==> src/rtl/mem_pkg.sv <==
`default_nettype none
// +----------------------------------------------------------------------------+
// | mem_pkg : shared encodings and FSM state type for the data-cache sequencer |
// | Revision: 1.0                                                              |
// +----------------------------------------------------------------------------+
package mem_pkg;

    localparam logic [1:0] RW_LOAD  = 2'b01;
    localparam logic [1:0] RW_STORE = 2'b10;

    localparam logic [2:0] LEN_B  = 3'b000;
    localparam logic [2:0] LEN_H  = 3'b001;
    localparam logic [2:0] LEN_W  = 3'b010;
    localparam logic [2:0] LEN_BU = 3'b100;
    localparam logic [2:0] LEN_HU = 3'b101;

    typedef enum logic [2:0] {
        ST_IDLE  = 3'd0,
        ST_ADDR  = 3'd1,
        ST_DATA  = 3'd2,
        ST_DRAIN = 3'd3,
        ST_HOLD  = 3'd4
    } state_e;

    typedef enum logic [1:0] {
        SZ_B = 2'd0,
        SZ_H = 2'd1,
        SZ_W = 2'd2
    } size_e;

    // Unlisted length codes behave as a full word.
    function automatic size_e len_size(input logic [2:0] len);
        case (len)
            LEN_B, LEN_BU: len_size = SZ_B;
            LEN_H, LEN_HU: len_size = SZ_H;
            default:       len_size = SZ_W;
        endcase
    endfunction

endpackage
`default_nettype wire

==> src/rtl/load_align.sv <==
`default_nettype none
// +----------------------------------------------------------------------------+
// | load_align : shifts a raw cache word by the byte offset and extends it     |
// | Revision: 1.0                                                              |
// +----------------------------------------------------------------------------+
module load_align
    import mem_pkg::*;
#(
    parameter int DW = 32
) (
    input  logic [DW-1:0] rdata_i,
    input  logic [1:0]    offset_i,
    input  logic [2:0]    len_i,
    output logic [DW-1:0] data_o
);

    logic [7:0]  w_byte;
    logic [15:0] w_half;

    assign w_byte = rdata_i[{offset_i, 3'b000} +: 8];
    assign w_half = rdata_i[{offset_i[1], 4'b0000} +: 16];

    always_comb begin
        data_o = rdata_i;
        case (len_i)
            LEN_B:   data_o = {{(DW-8){w_byte[7]}}, w_byte};
            LEN_BU:  data_o = {{(DW-8){1'b0}}, w_byte};
            LEN_H:   data_o = {{(DW-16){w_half[15]}}, w_half};
            LEN_HU:  data_o = {{(DW-16){1'b0}}, w_half};
            LEN_W:   data_o = rdata_i;
            default: data_o = rdata_i;
        endcase
    end

endmodule
`default_nettype wire

==> src/rtl/mem_access_ctrl.sv <==
`default_nettype none
// +----------------------------------------------------------------------------+
// | mem_access_ctrl : one load/store per instruction between MEM1 and D-cache  |
// | Optional macro MEM_ALIGN_CHECK_EN enables the misaligned-address trap.     |
// | Revision: 1.0                                                              |
// +----------------------------------------------------------------------------+
module mem_access_ctrl
    import mem_pkg::*;
#(
    parameter int AW = 32,
    parameter int DW = 32
) (
    input  logic            clk,
    input  logic            rstn,
    input  logic            flush,
    input  logic            in_valid,
    output logic            in_ready,
    input  logic [AW-1:0]   in_addr,
    input  logic [DW-1:0]   in_wdata,
    input  logic [1:0]      in_rw,
    input  logic [2:0]      in_len,
    input  logic [4:0]      in_rd,
    input  logic            in_wb,
    output logic            out_valid,
    input  logic            out_ready,
    output logic [DW-1:0]   out_data,
    output logic [4:0]      out_rd,
    output logic            out_wb,
    output logic            out_ale,
    output logic            dc_req,
    output logic            dc_wr,
    output logic [AW-1:0]   dc_addr,
    output logic [DW/8-1:0] dc_wstrb,
    output logic [DW-1:0]   dc_wdata,
    input  logic            dc_addr_ok,
    input  logic            dc_data_ok,
    input  logic [DW-1:0]   dc_rdata
);

    state_e            state_q, state_d;
    logic [AW-1:0]     addr_q, addr_d;
    logic [DW-1:0]     wdata_q, wdata_d;
    logic [1:0]        rw_q, rw_d;
    logic [2:0]        len_q, len_d;
    logic [4:0]        rd_q, rd_d;
    logic              wb_q, wb_d;
    logic              ale_q, ale_d;
    logic [DW-1:0]     data_q, data_d;

    logic              w_in_is_mem;
    logic              w_misaligned;
    logic [DW-1:0]     w_load_data;
    logic [DW/8-1:0]   w_strb;
    logic [DW-1:0]     w_wdata;
    logic              w_is_store;

    assign w_in_is_mem = (in_rw == RW_LOAD) || (in_rw == RW_STORE);
    assign w_is_store  = (rw_q == RW_STORE);

`ifdef MEM_ALIGN_CHECK_EN
    assign w_misaligned = ((len_size(in_len) == SZ_H) && in_addr[0]) ||
                          ((len_size(in_len) == SZ_W) && (in_addr[1:0] != 2'b00));
`else
    assign w_misaligned = 1'b0;
`endif

    load_align #(.DW(DW)) u_load_align (
        .rdata_i  (dc_rdata),
        .offset_i (addr_q[1:0]),
        .len_i    (len_q),
        .data_o   (w_load_data)
    );

    // Low address bits only steer byte/half lanes; words always use all strobes.
    always_comb begin
        w_strb  = 4'b1111;
        w_wdata = wdata_q;
        case (len_size(len_q))
            SZ_B: begin
                w_strb  = 4'b0001 << addr_q[1:0];
                w_wdata = {4{wdata_q[7:0]}};
            end
            SZ_H: begin
                w_strb  = 4'b0011 << {addr_q[1], 1'b0};
                w_wdata = {2{wdata_q[15:0]}};
            end
            default: begin
                w_strb  = 4'b1111;
                w_wdata = wdata_q;
            end
        endcase
    end

    always_ff @(posedge clk or negedge rstn) begin
        if (!rstn) begin
            state_q <= ST_IDLE;
            addr_q  <= '0;
            wdata_q <= '0;
            rw_q    <= '0;
            len_q   <= '0;
            rd_q    <= '0;
            wb_q    <= 1'b0;
            ale_q   <= 1'b0;
            data_q  <= '0;
        end else begin
            state_q <= state_d;
            addr_q  <= addr_d;
            wdata_q <= wdata_d;
            rw_q    <= rw_d;
            len_q   <= len_d;
            rd_q    <= rd_d;
            wb_q    <= wb_d;
            ale_q   <= ale_d;
            data_q  <= data_d;
        end
    end

    always_comb begin
        state_d = state_q;
        addr_d  = addr_q;
        wdata_d = wdata_q;
        rw_d    = rw_q;
        len_d   = len_q;
        rd_d    = rd_q;
        wb_d    = wb_q;
        ale_d   = ale_q;
        data_d  = data_q;
        in_ready = 1'b0;
        case (state_q)
            ST_IDLE: begin
                in_ready = 1'b1;
                if (in_valid && !flush) begin
                    addr_d  = in_addr;
                    wdata_d = in_wdata;
                    rw_d    = in_rw;
                    len_d   = in_len;
                    rd_d    = in_rd;
                    wb_d    = in_wb;
                    ale_d   = 1'b0;
                    if (!w_in_is_mem || w_misaligned) begin
                        state_d = ST_HOLD;
                        data_d  = DW'(in_addr);
                        ale_d   = w_in_is_mem;
                    end else begin
                        state_d = ST_ADDR;
                        data_d  = '0;
                    end
                end
            end
            ST_ADDR: begin
                if (flush) begin
                    state_d = dc_addr_ok ? ST_DRAIN : ST_IDLE;
                end else if (dc_addr_ok) begin
                    state_d = ST_DATA;
                end
            end
            ST_DATA: begin
                if (flush) begin
                    state_d = dc_data_ok ? ST_IDLE : ST_DRAIN;
                end else if (dc_data_ok) begin
                    state_d = ST_HOLD;
                    if (rw_q == RW_LOAD) begin
                        data_d = w_load_data;
                    end
                end
            end
            // The cache still owes a response; swallow it before accepting again.
            ST_DRAIN: begin
                if (dc_data_ok) begin
                    state_d = ST_IDLE;
                end
            end
            ST_HOLD: begin
                if (flush || out_ready) begin
                    state_d = ST_IDLE;
                end
            end
            default: state_d = ST_IDLE;
        endcase
    end

    assign out_valid = (state_q == ST_HOLD) && !flush;
    assign out_data  = data_q;
    assign out_rd    = rd_q;
    assign out_wb    = wb_q && !ale_q;
    assign out_ale   = ale_q;
    assign dc_req    = (state_q == ST_ADDR);
    assign dc_wr     = (state_q == ST_ADDR) && w_is_store;
    assign dc_addr   = {addr_q[AW-1:2], 2'b00};
    assign dc_wstrb  = w_is_store ? w_strb : '0;
    assign dc_wdata  = w_wdata;

endmodule
`default_nettype wire
==> config.mk <==
export PLATFORM = ihp-sg13g2
export DESIGN_NAME = mem_access_ctrl
export DESIGN_NICKNAME = d
export VERILOG_FILES = /design/src/rtl/mem_pkg.sv /design/src/rtl/load_align.sv /design/src/rtl/mem_access_ctrl.sv
export SDC_FILE = /design/constraint.sdc
export NUM_CORES = 1
export LEC_CHECK = 0
export ABC_AREA = 1
export BUFFER_PORTS_ARGS = -buffer_cell sg13g2_buf_2
export CAP_MARGIN = 25
export CORE_UTILIZATION = 30
export CTS_BUF_LIST = sg13g2_buf_2
export CTS_CLUSTER_DIAMETER = 120
export DETAILED_ROUTE_END_ITERATION = 16
export GPL_TIMING_DRIVEN = 1
export SYNTH_ARGS = -nofsm -noshare
export SYNTH_HDL_FRONTEND = slang
export SYNTH_HIERARCHICAL = 1
export SYNTH_SLANG_ARGS = --single-unit
==> constraint.sdc <==
create_clock -name clk -period 1.6 [get_ports clk]
set_input_delay 0.08 -clock clk [delete_from_list [all_inputs] [get_ports clk]]
set_output_delay 0.08 -clock clk [all_outputs]
set_load 0.01 [all_outputs]
==> ihp-sg13g2_excerpts/config.mk <==
# From ihp-sg13g2/config.mk (excerpt)
# The design's config.mk overrides what is set with ?=.
export DONT_USE_CELLS += \
sg13g2_lgcp_1 \
sg13g2_sighold \
sg13g2_slgcp_1 \
sg13g2_dfrbp_2
export CORE_MARGIN ?= 17.5
export PLACE_DENSITY ?= 0.65
export MIN_ROUTING_LAYER    ?= Metal2
export MAX_ROUTING_LAYER    ?= Metal5
==> ihp-sg13g2_excerpts/tech.lef <==
# From ihp-sg13g2/lef/sg13g2_tech.lef (excerpt)
LAYER Metal2
  TYPE ROUTING ;
  DIRECTION VERTICAL ;
  PITCH 0.48 ;
  WIDTH 0.20 ;
END Metal2
LAYER Metal3
  TYPE ROUTING ;
  DIRECTION HORIZONTAL ;
  PITCH 0.42 ;
  WIDTH 0.20 ;
END Metal3
LAYER Metal4
  TYPE ROUTING ;
  DIRECTION VERTICAL ;
  PITCH 0.48 ;
  WIDTH 0.20 ;
END Metal4
LAYER Metal5
  TYPE ROUTING ;
  DIRECTION HORIZONTAL ;
  PITCH 0.42 ;
  WIDTH 0.20 ;
END Metal5
# From ihp-sg13g2/lef/sg13g2_stdcell.lef (excerpt)
SITE CoreSite
  CLASS CORE ;
  SIZE 0.48 BY 3.78 ;
END CoreSite
==> ihp-sg13g2_excerpts/setRC.tcl <==
# From ihp-sg13g2/setRC.tcl (excerpt)
# Resistance in kohm and capacitance in pF, per um of wire. Final timing uses extracted values instead.
set_layer_rc -layer Metal2 -resistance 2.53519E-03 -capacitance 1.69121E-04
set_layer_rc -layer Metal3 -resistance 1.54329E-03 -capacitance 1.82832E-04
set_layer_rc -layer Metal4 -resistance 6.31424E-04 -capacitance 1.66454E-04
set_layer_rc -layer Metal5 -resistance 6.84051E-04 -capacitance 8.57431E-05
set_wire_rc -signal -resistance 2.07259E-03 -capacitance 1.73072E-04
set_wire_rc -clock -resistance 2.48603E-03 -capacitance 1.44812E-04
==> ihp-sg13g2_excerpts/cells.lib <==
/* An excerpt, not the whole library; the values are those that the flow read. Cells: for some kinds
   of gate, the type with the most instances after synthesis (run 1). It also covers part of the
   worst setup path after synthesis (run 1). Delay tables are given for some arcs of that path.
   Other cells, attributes and tables are omitted. */
/* ihp-sg13g2/lib/sg13g2_stdcell_typ_1p20V_25C.lib */
library (sg13g2_stdcell_typ_1p20V_25C) {
  delay_model : table_lookup;
  capacitive_load_unit (1,pf);
  leakage_power_unit : "1pW";
  time_unit : "1ns";
  voltage_unit : "1V";
  nom_temperature : 25;
  nom_voltage : 1.2;
  operating_conditions (sg13g2_stdcell_typ_1p20V_25C) {
    process : 1;
    temperature : 25;
    voltage : 1.2;
  }
  lu_table_template (TIMING_DELAY_7x7ds1) {
    variable_1 : input_net_transition;
    variable_2 : total_output_net_capacitance;
  }
  cell (sg13g2_buf_4) {
    area : 14.5152;
    pin (X) {
      direction : "output";
      function : "A";
      timing () {
        related_pin : "A";
        timing_sense : positive_unate;
        timing_type : combinational;
        cell_fall (TIMING_DELAY_7x7ds1) {
          index_1 ("0.0186, 0.0966, 0.174, 0.3294, 0.6408, 1.263, 2.5074");
          index_2 ("0.001, 0.0936, 0.156, 0.2592, 0.432, 0.72, 1.2");
          values ( \
            "0.0624446, 0.126646, 0.162059, 0.219971, 0.3164, 0.47678, 0.744084", \
            "0.0998451, 0.165055, 0.200625, 0.258456, 0.354944, 0.515315, 0.782426", \
            "0.124525, 0.191821, 0.227359, 0.285247, 0.381483, 0.541902, 0.809068", \
            "0.159644, 0.231784, 0.267445, 0.325087, 0.421314, 0.581694, 0.848629", \
            "0.206049, 0.287523, 0.324136, 0.381138, 0.476863, 0.636349, 0.903047", \
            "0.260422, 0.356317, 0.393672, 0.451581, 0.546171, 0.704788, 0.970741", \
            "0.316414, 0.433542, 0.476436, 0.536923, 0.632485, 0.792146, 1.05667" \
          );
        }
      }
    }
    pin (A) {
      direction : "input";
      capacitance : 0.00370215;
    }
  }
  cell (sg13g2_dfrbpq_1) {
    area : 48.9888;
    cell_leakage_power : 510.516;
    pin (Q) {
      direction : "output";
      function : "IQ";
    }
    pin (CLK) {
      direction : "input";
      capacitance : 0.00276968;
    }
    pin (D) {
      direction : "input";
      capacitance : 0.00141962;
    }
    pin (RESET_B) {
      direction : "input";
      capacitance : 0.00508666;
    }
    ff (IQ,IQN) {
      clear : "RESET_B'";
      clocked_on : "CLK";
      next_state : "D";
    }
  }
  cell (sg13g2_nand2_1) {
    area : 7.2576;
    cell_leakage_power : 81.2456;
    pin (Y) {
      direction : "output";
      function : "!(A*B)";
    }
    pin (A) {
      direction : "input";
      capacitance : 0.00288593;
    }
    pin (B) {
      direction : "input";
      capacitance : 0.00297812;
    }
  }
  cell (sg13g2_nand3_1) {
    area : 9.072;
    pin (Y) {
      direction : "output";
      function : "!(A*B*C)";
      timing () {
        related_pin : "B";
        timing_sense : negative_unate;
        timing_type : combinational;
        cell_rise (TIMING_DELAY_7x7ds1) {
          index_1 ("0.0186, 0.0966, 0.174, 0.3294, 0.6408, 1.263, 2.5074");
          index_2 ("0.001, 0.0234, 0.039, 0.0648, 0.108, 0.18, 0.3");
          values ( \
            "0.0295372, 0.0930953, 0.136422, 0.208544, 0.327595, 0.527243, 0.85908", \
            "0.057047, 0.136423, 0.18092, 0.252667, 0.372284, 0.571684, 0.903882", \
            "0.0721303, 0.171405, 0.220565, 0.294749, 0.414805, 0.614123, 0.946171", \
            "0.0919035, 0.226326, 0.287454, 0.373062, 0.500542, 0.702267, 1.03455", \
            "0.116275, 0.306293, 0.388494, 0.499949, 0.652717, 0.873069, 1.21365", \
            "0.142293, 0.409546, 0.527117, 0.676919, 0.880621, 1.15463, 1.53984", \
            "0.164137, 0.535143, 0.703779, 0.922972, 1.20536, 1.57533, 2.06682" \
          );
        }
      }
    }
    pin (A) {
      direction : "input";
      capacitance : 0.00287977;
    }
    pin (B) {
      direction : "input";
      capacitance : 0.00300949;
    }
    pin (C) {
      direction : "input";
      capacitance : 0.00297917;
    }
  }
  cell (sg13g2_o21ai_1) {
    area : 9.072;
    cell_leakage_power : 126.64;
    pin (Y) {
      direction : "output";
      function : "!((A1+A2)*B1)";
    }
    pin (A1) {
      direction : "input";
      capacitance : 0.00337155;
    }
    pin (A2) {
      direction : "input";
      capacitance : 0.0033406;
    }
    pin (B1) {
      direction : "input";
      capacitance : 0.00320963;
    }
  }
}
## The excerpt's cells in the synthesized netlist (run 1)

Cells by type:

| library cell | count | area (sq um) |
|---|---|---|
| nand2_1 | 196 | 1422.5 |
| dfrbpq_1 | 110 | 5388.8 |
| o21ai_1 | 89 | 807.4 |
| nand3_1 | 49 | 444.5 |
| buf_4 | 11 | 159.7 |
| other types (24) | 293 | 2982.8 |
| all cells | 748 | 11205.7 |

## Cell delays on the worst setup path before layout (run 1)

No wires, ideal clock.

- Path kind: reg-to-reg
- Launch clock arrival: 0.0000 ns

Arcs:

| library cell | pins | edges | input transition (ns) | fanout | load (pF) | arc delay (ns) | output arrival (ns) |
|---|---|---|---|---|---|---|---|
| dfrbpq_1 | CLK to Q | rise to fall | 0.0000 | 2 | 0.0193 | 0.1902 | 0.1902 |
| buf_16 | A to X | fall to fall | 0.0671 | 10 | 0.0319 | 0.0917 | 0.2819 |
| nor2_2 | A to Y | fall to rise | 0.0236 | 10 | 0.0313 | 0.1312 | 0.4130 |
| nand3_1 | C to Y | rise to fall | 0.1456 | 1 | 0.0036 | 0.1103 | 0.5234 |
| buf_4 | A to X | fall to fall | 0.0636 | 7 | 0.0341 | 0.1072 | 0.6306 |
| buf_16 | A to X | fall to fall | 0.0417 | 10 | 0.0290 | 0.0791 | 0.7097 |
| nand3_1 | B to Y | fall to rise | 0.0222 | 1 | 0.0031 | 0.0368 | 0.7465 |
| nand2_1 | B to Y | rise to fall | 0.0382 | 1 | 0.0031 | 0.0504 | 0.7969 |
| o21ai_1 | B1 to Y | fall to rise | 0.0500 | 1 | 0.0057 | 0.0537 | 0.8506 |
| nand2_2 | A to Y | rise to fall | 0.0974 | 1 | 0.0028 | 0.0537 | 0.9042 |
| nand2_1 | A to Y | fall to rise | 0.0363 | 1 | 0.0014 | 0.0288 | 0.9330 |

- Data arrival time: 0.9330 ns
- Required time: 1.4835 ns
- Setup slack: 0.5505 ns

==> results.json, run 1 <==
{
  "cts-htree-levels": 4,
  "worstHoldStart": "dc_rdata[9]",
  "grt_pass1_wl_um": 46000,
  "rr_worst_depth": 11,
  "finalMaxSlewViolations": 0,
  "fin_crit_sh": 0.880,
  "clk_latency_ns": 0.38,
  "worst_pin_slew_ns": 0.275,
  "drc": 0,
  "wl_metal3_um": 15900,
  "whs_endpoint": "out_data[9]",
  "hold_path_class": "primary input to flop",
  "viasPerCell": 5.53,
  "layoutNonFillerInstCount": 1071,
  "power.density_nw_per_um2": 788,
  "arrival_ns": 1.33,
  "yosysTopAreaCellShare": 0.481,
  "grt_remaining_overflow": 0,
  "io_buffers": 221,
  "r2r-start": "addr_q[0]",
  "cp-start-kind": "flop",
  "ys_warn_count": 4,
  "critPathKind": "flop to output port",
  "wl_metal4_um": 736,
  "ys_types": 29,
  "pwr-share-clk": 0.071,
  "initial_utilization": 0.307,
  "synth_top_area_cell": "dfrbpq_1",
  "worstPathRequired_ns": 1.52,
  "intPower_w": 0.00771,
  "synth_area_leaders": "dfrbpq_1 48%, nand2_1 13%, o21ai_1 7.2%",
  "hpwl_um": 24900,
  "antenna_found_initial": 0,
  "die_h_um": 228,
  "switching_share": 0.322,
  "clock-sinks": 110,
  "root_buffer": "buf_2",
  "period_needed_ns": 1.41,
  "synth_cells": 748,
  "grt_pass1_vias": 6262,
  "violations": "fanout limit",
  "ys_ff_latch": 110,
  "utilization": 0.396,
  "die-area_um2": 52100,
  "setup_violations": 0,
  "rows": 50,
  "drv_fanout": 1,
  "p_sw_w": 0.00366,
  "cts_buffer_depth": 2,
  "power_frac_seq": 0.526,
  "hold_violations": 0,
  "clk_transition_reported_paths_ns": 0.11,
  "io_pins": 225,
  "timing.fmax_mhz": 710,
  "ys.flop_type": "dfrbpq_1",
  "rsz0062_at_grt": "no",
  "core_area_um2": 36500,
  "wl_per_cell_um": 29.4,
  "hold_depth": 7,
  "synth_common_cells": "196 x nand2_1, 110 x dfrbpq_1, 89 x o21ai_1, 62 x inv_1, 52 x buf_1",
  "vias": 5927,
  "grtUsageTotal": 0.0792,
  "num-nets-final": 1185,
  "tns_ns": 0,
  "initialDrtViolationCount": 307,
  "drt_pre_antenna_iters": 5,
  "worstSetupEndpointType": "output port",
  "rrSetupSlack_ns": 0.19,
  "n_tap_cell": 0,
  "die_width_um": 228,
  "status": "complete, but fails checks",
  "maxCapViolations": 0,
  "combPwrFrac": 0.403,
  "postRouteAntennaNets": 0,
  "r2r_end": "out_data[27]",
  "gp_congestion": 0.588,
  "hold_ws_ns": 0.0744,
  "metal2Wirelength_um": 14900,
  "slew_headroom": 0.890,
  "grt_max_degree": 17,
  "vdd_drop_max_mv": 17.5,
  "ys_seq_area_frac": 0.481,
  "cp_max_fo": 8,
  "power_w": 0.0114,
  "cts_tree": "done",
  "drive_above_1_share": 0.275,
  "synthToLayoutAreaGrowth_pct": 28.8,
  "antenna_cells": 0,
  "yosysMostFrequentCell": "nand2_1",
  "place_inst": 970,
  "leakagePower_nw": 1460,
  "finalClockSkew_ns": 0.0317,
  "cts_made_buffers": 17,
  "synth.avg_cell_area_um2": 15.0,
  "wirelength_um": 31500,
  "synth_area_um2": 11200
}
==> per-layer routing <==
metal	global-route usage	part of all wire	vias up
Metal2	0.178	0.47	2744
Metal3	0.141	0.50	102
Metal5	0	0	-
Metal1	-	-	3081
Metal4	0.00109	0.023	0
==> final cells by class <==
class | instances | area (um2)
tie | 3 | 21.8
inverter | 67 | 392
clock buffer | 17 | 154
sequential | 110 | 5390
multi-input combinational | 489 | 4520
fill | 2316 | 22000
clock inverter | 2 | 10.9
timing repair buffer | 383 | 3940
==> kinds of logic after synthesis <==
group	share of synthesized area
and+or+nand+nor	0.242
buffers and inverters	0.115
AOI/OAI and AO/OA	0.0913
DFF	0.481
muxes	0.0680
xor gates and xnor gates	0.00130
other	0.000648
==> power groups by stage <==
stage / Clock [W] / Combinational (W) / Sequential, W
after CTS: 0.000846 / 0.00456 / 0.00598
after detailed placement: 0 / 0.00440 / 0.00607
final: 0.000807 / 0.00459 / 0.00598
after floorplan: 0 / 0.00277 / 0.00599
after global routing: 0.000934 / 0.00503 / 0.00608
after global placement: 0 / 0.00436 / 0.00606
==> cell usage in the layout (no fill, tap or decap) <==
cell type,instances
buf_8,1
nor2_1,22
inv_4,2
nor2b_1,2
o21ai_1,89
a22oi_1,1
nand4_1,2
inv_2,2
inv_8,1
dfrbpq_1,110
nor3_1,1
buf_1,73
nor3_2,1
nor2_2,4
buf_2,245
nand3_1,49
tielo,3
inv_1,64
dlygate4sd3_1,81
a21oi_1,21
nand2b_1,18
and2_1,2
xnor2_1,1
mux2_1,42
nand2_2,37
nand2_1,196
a21oi_2,1
==> sequential cells by signal, indices dropped and copies added (netlist names) <==
name / cells
addr_q: 32
state_q: 3
len_q: 3
wb_q: 1
out_data: 32
rw_q: 2
wdata_q: 32
out_rd: 5
==> worst max-delay path, cell delays in order, from the launching register on <==
cell and delay (ns):
dfrbpq_1 0.22, buf_1 0.16, nor2_2 0.12, buf_2 0.15
nand2_1 0.10, o21ai_1 0.08, buf_2 0.13
==> worst max path at each step <==
stage          slack, ns           end  startpoint  cells past startpoint
2_1_floorplan       0.55  out_data[16]    len_q[1]                     10
3_3_place_gp        0.26  out_data[27]   addr_q[0]                     11
3_5_place_dp        0.23  out_data[22]   addr_q[0]                     11
4_1_cts             0.05  dc_wdata[11]    len_q[1]                      6
5_1_grt            0.001  dc_wdata[11]    len_q[1]                      6
6_report            0.19  dc_wdata[11]    len_q[1]                      6
==> metrics by stage <==
stage                     setup WS [ns]  area (um2)
after floorplan                   0.551       11200
after global placement            0.256       12900
after detailed placement          0.233       12900
after CTS                        0.0514       14400
after global routing            0.00113       14400
final                             0.192       14400
==> what timing repair did <==
item | 4_1_cts | 5_1_grt
hold buffers | 81 | 0
pin swaps | 0 | 1
endpoints found under the hold margin | 110 | 0
setup endpoints to repair | 14 | 14
resized for setup | 1 | 0
setup buffers | 0 | 1
Power figures use the tool's default switching activity.
==> inputs of run 2 (changes only) <==
Settings changed: CORE_UTILIZATION 30 to 50, PLACE_DENSITY from default to 0.79.
==> run 2 against run 1 <==
Effect of this change: the run still ends with fanout limit unresolved; utilization up 26 points; sequential power about the same; clock-buffer cell count unchanged; clock power down 5.9%.
==> results.json, run 2 (synthesis results as in run 1) <==
{
  "viasPerCell": 5.67,
  "die_width_um": 185,
  "worst_pin_slew_ns": 0.239,
  "timing.fmax_mhz": 704,
  "utilization": 0.655,
  "maxCapViolations": 0,
  "cpMaxStageDelayCell": "dfrbpq_1",
  "rsz0062_at_grt": "no",
  "antenna_cells": 0,
  "antenna_found_initial": 0,
  "vias": 6086,
  "critPathKind": "flop to output port",
  "violations": "fanout limit",
  "worst-path-buf-inv": 3,
  "wirelength_um": 29400,
  "grt_pass1_vias": 6180,
  "hold_path_class": "primary input to flop",
  "initialDrtViolationCount": 402,
  "grtUsageTotal": 0.114,
  "synthToLayoutAreaGrowth_pct": 28.7,
  "rows": 39,
  "p_sw_w": 0.00361,
  "grt_pass1_wl_um": 43700,
  "pwr-share-clk": 0.067,
  "layoutNonFillerInstCount": 1073,
  "crit_top_cell": "buf_2",
  "place_inst": 973,
  "rrSetupSlack_ns": 0.23,
  "root_buffer": "buf_2",
  "drive_above_1_share": 0.275,
  "leakagePower_nw": 581,
  "n_tap_cell": 0,
  "die_h_um": 185,
  "core_area_um2": 22000,
  "worstSetupEndpointType": "output port",
  "vdd_drop_max_mv": 11.7,
  "slowest_delay_ns": 0.24,
  "grt_max_degree": 17,
  "clk_latency_ns": 0.35,
  "wl_per_cell_um": 27.4,
  "io_buffers": 221,
  "num-nets-final": 1187,
  "cts_tree": "done",
  "die-area_um2": 34100,
  "gp_congestion": 0.586,
  "tns_ns": 0,
  "drc": 0,
  "final_cell_mix": "246 x buf_2, 196 x nand2_1, 110 x dfrbpq_1",
  "arrival_ns": 1.34,
  "hold_violations": 0,
  "cts-htree-levels": 4,
  "intPower_w": 0.00771,
  "period_needed_ns": 1.42,
  "power.density_nw_per_um2": 785,
  "finalMaxSlewViolations": 0,
  "clk_transition_reported_paths_ns": 0.08,
  "drv_fanout": 1,
  "drt_pre_antenna_iters": 5,
  "power_frac_seq": 0.528,
  "postRouteAntennaNets": 0,
  "initial_utilization": 0.509,
  "hpwl_um": 22500,
  "cts_buffer_depth": 2,
  "fillers": 1096,
  "switching_share": 0.319,
  "cts_made_buffers": 17,
  "clock-sinks": 110,
  "cp_top_family": "buffers and inverters",
  "cp_max_fo": 8,
  "cp-start-kind": "flop",
  "setup_violations": 0,
  "mostFrequentLayoutCell": "buf_2",
  "fin_crit_sh": 0.888,
  "grt_remaining_overflow": 0,
  "path_cells": "buf_2 > nor2_2 > buf_1 > nand2_1 > o21ai_1 > buf_2",
  "seqCellArea_um2": 5390,
  "status": "complete, but fails checks",
  "io_pins": 225,
  "multi_input_area_um2": 4520,
  "combPwrFrac": 0.405,
  "slew_headroom": 0.905,
  "finalClockSkew_ns": 0.0105,
  "worstPathRequired_ns": 1.52
}
-- run 2: final cells by class --
class	count	area share
tie cells	3	0.00151
flip-flops and latches	110	0.374
inverters	67	0.0272
clock buffers	17	0.0107
multi-input cells	489	0.313
repair buffers	385	0.273
clock inverters	2	0.000755
-- run 2: final timing paths --
path / to / startpoint / cells after the start
worst max-delay path: dc_wdata[11] / len_q[1] / 6
worst min-delay path: state_q[2] / flush / 4
worst max register to register: out_data[24] / addr_q[1] / 10
worst min register to register: addr_q[28] / addr_q[28] / 2
max in group asynchronous: wdata_q[18] / rstn / 5
min in group asynchronous: addr_q[5] / rstn / 2
-- run 2: worst reg2reg max path, stage by stage, from the launching register on --
cell and delay (ns):
dfrbpq_1 0.27, inv_2 0.10, nand3_1 0.12, nand4_1 0.07
buf_1 0.16, buf_1 0.18, nand3_1 0.13, nand2_1 0.08
o21ai_1 0.07, nand2_2 0.03, nand2_1 0.05
-- run 2: stage by stage --
stage | hold slack [ns] | setup WS (ns) | area (um2) | total power, W
after global placement | 0.255 | 0.295 | 12900 | 0.0103
after CTS | 0.0328 | 0.0246 | 14400 | 0.0113
after detailed placement | 0.263 | 0.255 | 12900 | 0.0104
after floorplan | 0.177 | 0.551 | 11200 | 0.00876
final | 0.0651 | 0.179 | 14400 | 0.0113
after global routing | 0.0281 | 0.00746 | 14400 | 0.0120
-- run 2: power by group through the flow --
stage | Combinational, W | Sequential (W) | Clock [W]
after floorplan | 0.00277 | 0.00599 | 0
after global placement | 0.00427 | 0.00604 | 0
after detailed placement | 0.00435 | 0.00607 | 0
after CTS | 0.00450 | 0.00598 | 0.000790
after global routing | 0.00501 | 0.00608 | 0.000885
final | 0.00458 | 0.00598 | 0.000759
-- run 2: timing repair --
| item | in CTS | in global routing |
|---|---|---|
| endpoints found under the setup margin | 0 | 17 |
| setup buffers | 0 | 2 |
| resized for setup | 0 | 2 |
| endpoints found under the hold margin | 95 | 0 |
| hold buffers | 79 | 0 |
-- run 2: metal layers --
layer / wire length, um / share of wire / up-vias / global-route usage
Metal1: - / - / 3095 / -
Metal2: 15200 / 0.52 / 2817 / 0.285
Metal3: 13100 / 0.45 / 174 / 0.179
Metal4: 1090 / 0.037 / 0 / 0.00158
Metal5: 0 / 0 / - / 0
==> inputs of run 3 (changes only) <==
Clock period 1.6 ns to 1.8 ns, I/O delays scaled along.
==> run 3 against run 2 <==
Effect of this change: the flow still finishes with violations (fanout limit); final cell count fell by 0.65%; wire length fell by 3.7%; cell area fell by 0.57%; largest cell class unchanged; critical path type unchanged; clock power fell by 11%; setup slack got worse by 0.0077 ns; total power fell by 12%.
==> results.json, run 3 (synthesis results as in run 1) <==
{
  "status": "complete, but fails checks",
  "violations": "fanout limit",
  "rows": 39,
  "viasPerCell": 5.51,
  "wl_per_cell_um": 26.6,
  "maxCapViolations": 0,
  "clk_transition_reported_paths_ns": 0.08,
  "rsz0062_at_grt": "no",
  "io_pins": 225,
  "antenna_found_initial": 0,
  "cts_made_buffers": 17,
  "leakagePower_nw": 584,
  "fin_crit_sh": 0.905,
  "design_area_um2": 14300,
  "io_buffers": 221,
  "vias": 5873,
  "pwr-share-clk": 0.068,
  "fillers": 1105,
  "finalMaxSlewViolations": 0,
  "finalClockSkew_ns": 0.0195,
  "p_sw_w": 0.00312,
  "switching_share": 0.314,
  "critPathKind": "flop to output port",
  "drv_fanout": 1,
  "worstPathRequired_ns": 1.71,
  "cts-htree-levels": 4,
  "combPwrFrac": 0.397,
  "antenna_cells": 0,
  "multi_input_area_um2": 4520,
  "die-area_um2": 34100,
  "seqCellArea_um2": 5390,
  "drive_above_1_share": 0.269,
  "clock-sinks": 110,
  "grt_pass1_wl_um": 42100,
  "drt_pre_antenna_iters": 7,
  "slew_headroom": 0.876,
  "gp_congestion": 0.590,
  "initialDrtViolationCount": 390,
  "hpwl_um": 21900,
  "hold_violations": 0,
  "n_tap_cell": 0,
  "final_cell_mix": "240 x buf_2, 196 x nand2_1, 110 x dfrbpq_1",
  "die_width_um": 185,
  "mostFrequentLayoutCell": "buf_2",
  "worstSetupEndpointType": "output port",
  "wirelength_um": 28300,
  "initial_utilization": 0.509,
  "hold_ws_ns": 0.0447,
  "vdd_drop_max_mv": 10.4,
  "grtUsageTotal": 0.110,
  "dpl_cell_area_um2": 12900,
  "period_needed_ns": 1.63,
  "tns_ns": 0,
  "arrival_ns": 1.54,
  "power.density_nw_per_um2": 694,
  "synthToLayoutAreaGrowth_pct": 28.0,
  "clk_latency_ns": 0.35,
  "cts_hold_buf": 78,
  "cts_resized": 0,
  "core_area_um2": 22000,
  "num-nets-final": 1180,
  "cts_setup_buffers": 0,
  "grt_pass1_vias": 6125,
  "cts_tree": "done",
  "cp-start-kind": "flop",
  "worst_pin_slew_ns": 0.311,
  "setup_violations": 0,
  "hold_path_class": "primary input to flop",
  "drc": 0,
  "grt_remaining_overflow": 0,
  "root_buffer": "buf_2",
  "power_frac_seq": 0.534,
  "timing.fmax_mhz": 614,
  "grt_max_degree": 17,
  "cp_max_fo": 7,
  "postRouteAntennaNets": 0,
  "intPower_w": 0.00683,
  "die_h_um": 185,
  "cts_buffer_depth": 2
}
## run 3: cell count changes in the layout (fill, tap and decap cells not counted)
cell           change
buf_4              -1
nor2_1             +1
buf_1              +1
dlygate4sd3_1      -1
nor2_2             -1
buf_2              -6
## run 3: area by class of cell
type,instances,share of cell area
Clock buffer,17,0.0108
Clock inverter,2,0.000759
Inverter,67,0.0273
Multi-Input combinational cell,489,0.315
Sequential cell,110,0.376
Tie cell,3,0.00152
Timing Repair Buffer,378,0.269
## run 3: per-stage QoR
step                power, W  instances  worst slack (ns)   util
floorplan            0.00778        750             0.751      -
global placement     0.00912        969             0.358  0.586
detailed placement   0.00920        969             0.263  0.586
CTS                  0.00993       1066             0.252  0.652
global route          0.0105       1066            0.0440  0.652
finish               0.00995       1066             0.172  0.652
## run 3: power groups by stage
stage	Combinational [W]	Sequential (W)	Clock [W]
3_5_place_dp	0.00381	0.00538	0
2_1_floorplan	0.00246	0.00533	0
3_3_place_gp	0.00375	0.00537	0
4_1_cts	0.00392	0.00531	0.000695
5_1_grt	0.00433	0.00540	0.000777
6_report	0.00395	0.00532	0.000678
## run 3: routing by layer
layer / part of all wire / wire length [um] / track usage / up-vias
Metal1: - / - / - / 3072
Metal2: 0.52 / 14800 / 0.275 / 2680
Metal3: 0.45 / 12700 / 0.175 / 117
Metal4: 0.028 / 781 / 0.000263 / 4
Metal5: 0.00067 / 19 / 0 / -
## run 3: final timing paths
path	to	slack, ns	start	depth (start not counted)
worst min-delay path	state_q[1]	0.04	flush	3
worst max-delay path	dc_wdata[8]	0.17	len_q[0]	6
min in group asynchronous	out_data[9]	0.34	rstn	2
max in group asynchronous	out_rd[4]	0.86	rstn	4
worst max register to register	out_data[4]	0.27	state_q[1]	9
worst min register to register	addr_q[19]	0.30	addr_q[19]	2
## run 3: worst max-delay path: stages, from the launching register on
cell      delay (ns)
dfrbpq_1        0.25
nor2_1          0.27
buf_2           0.19
buf_1           0.16
nand2_1         0.12
o21ai_1         0.07
buf_2           0.12
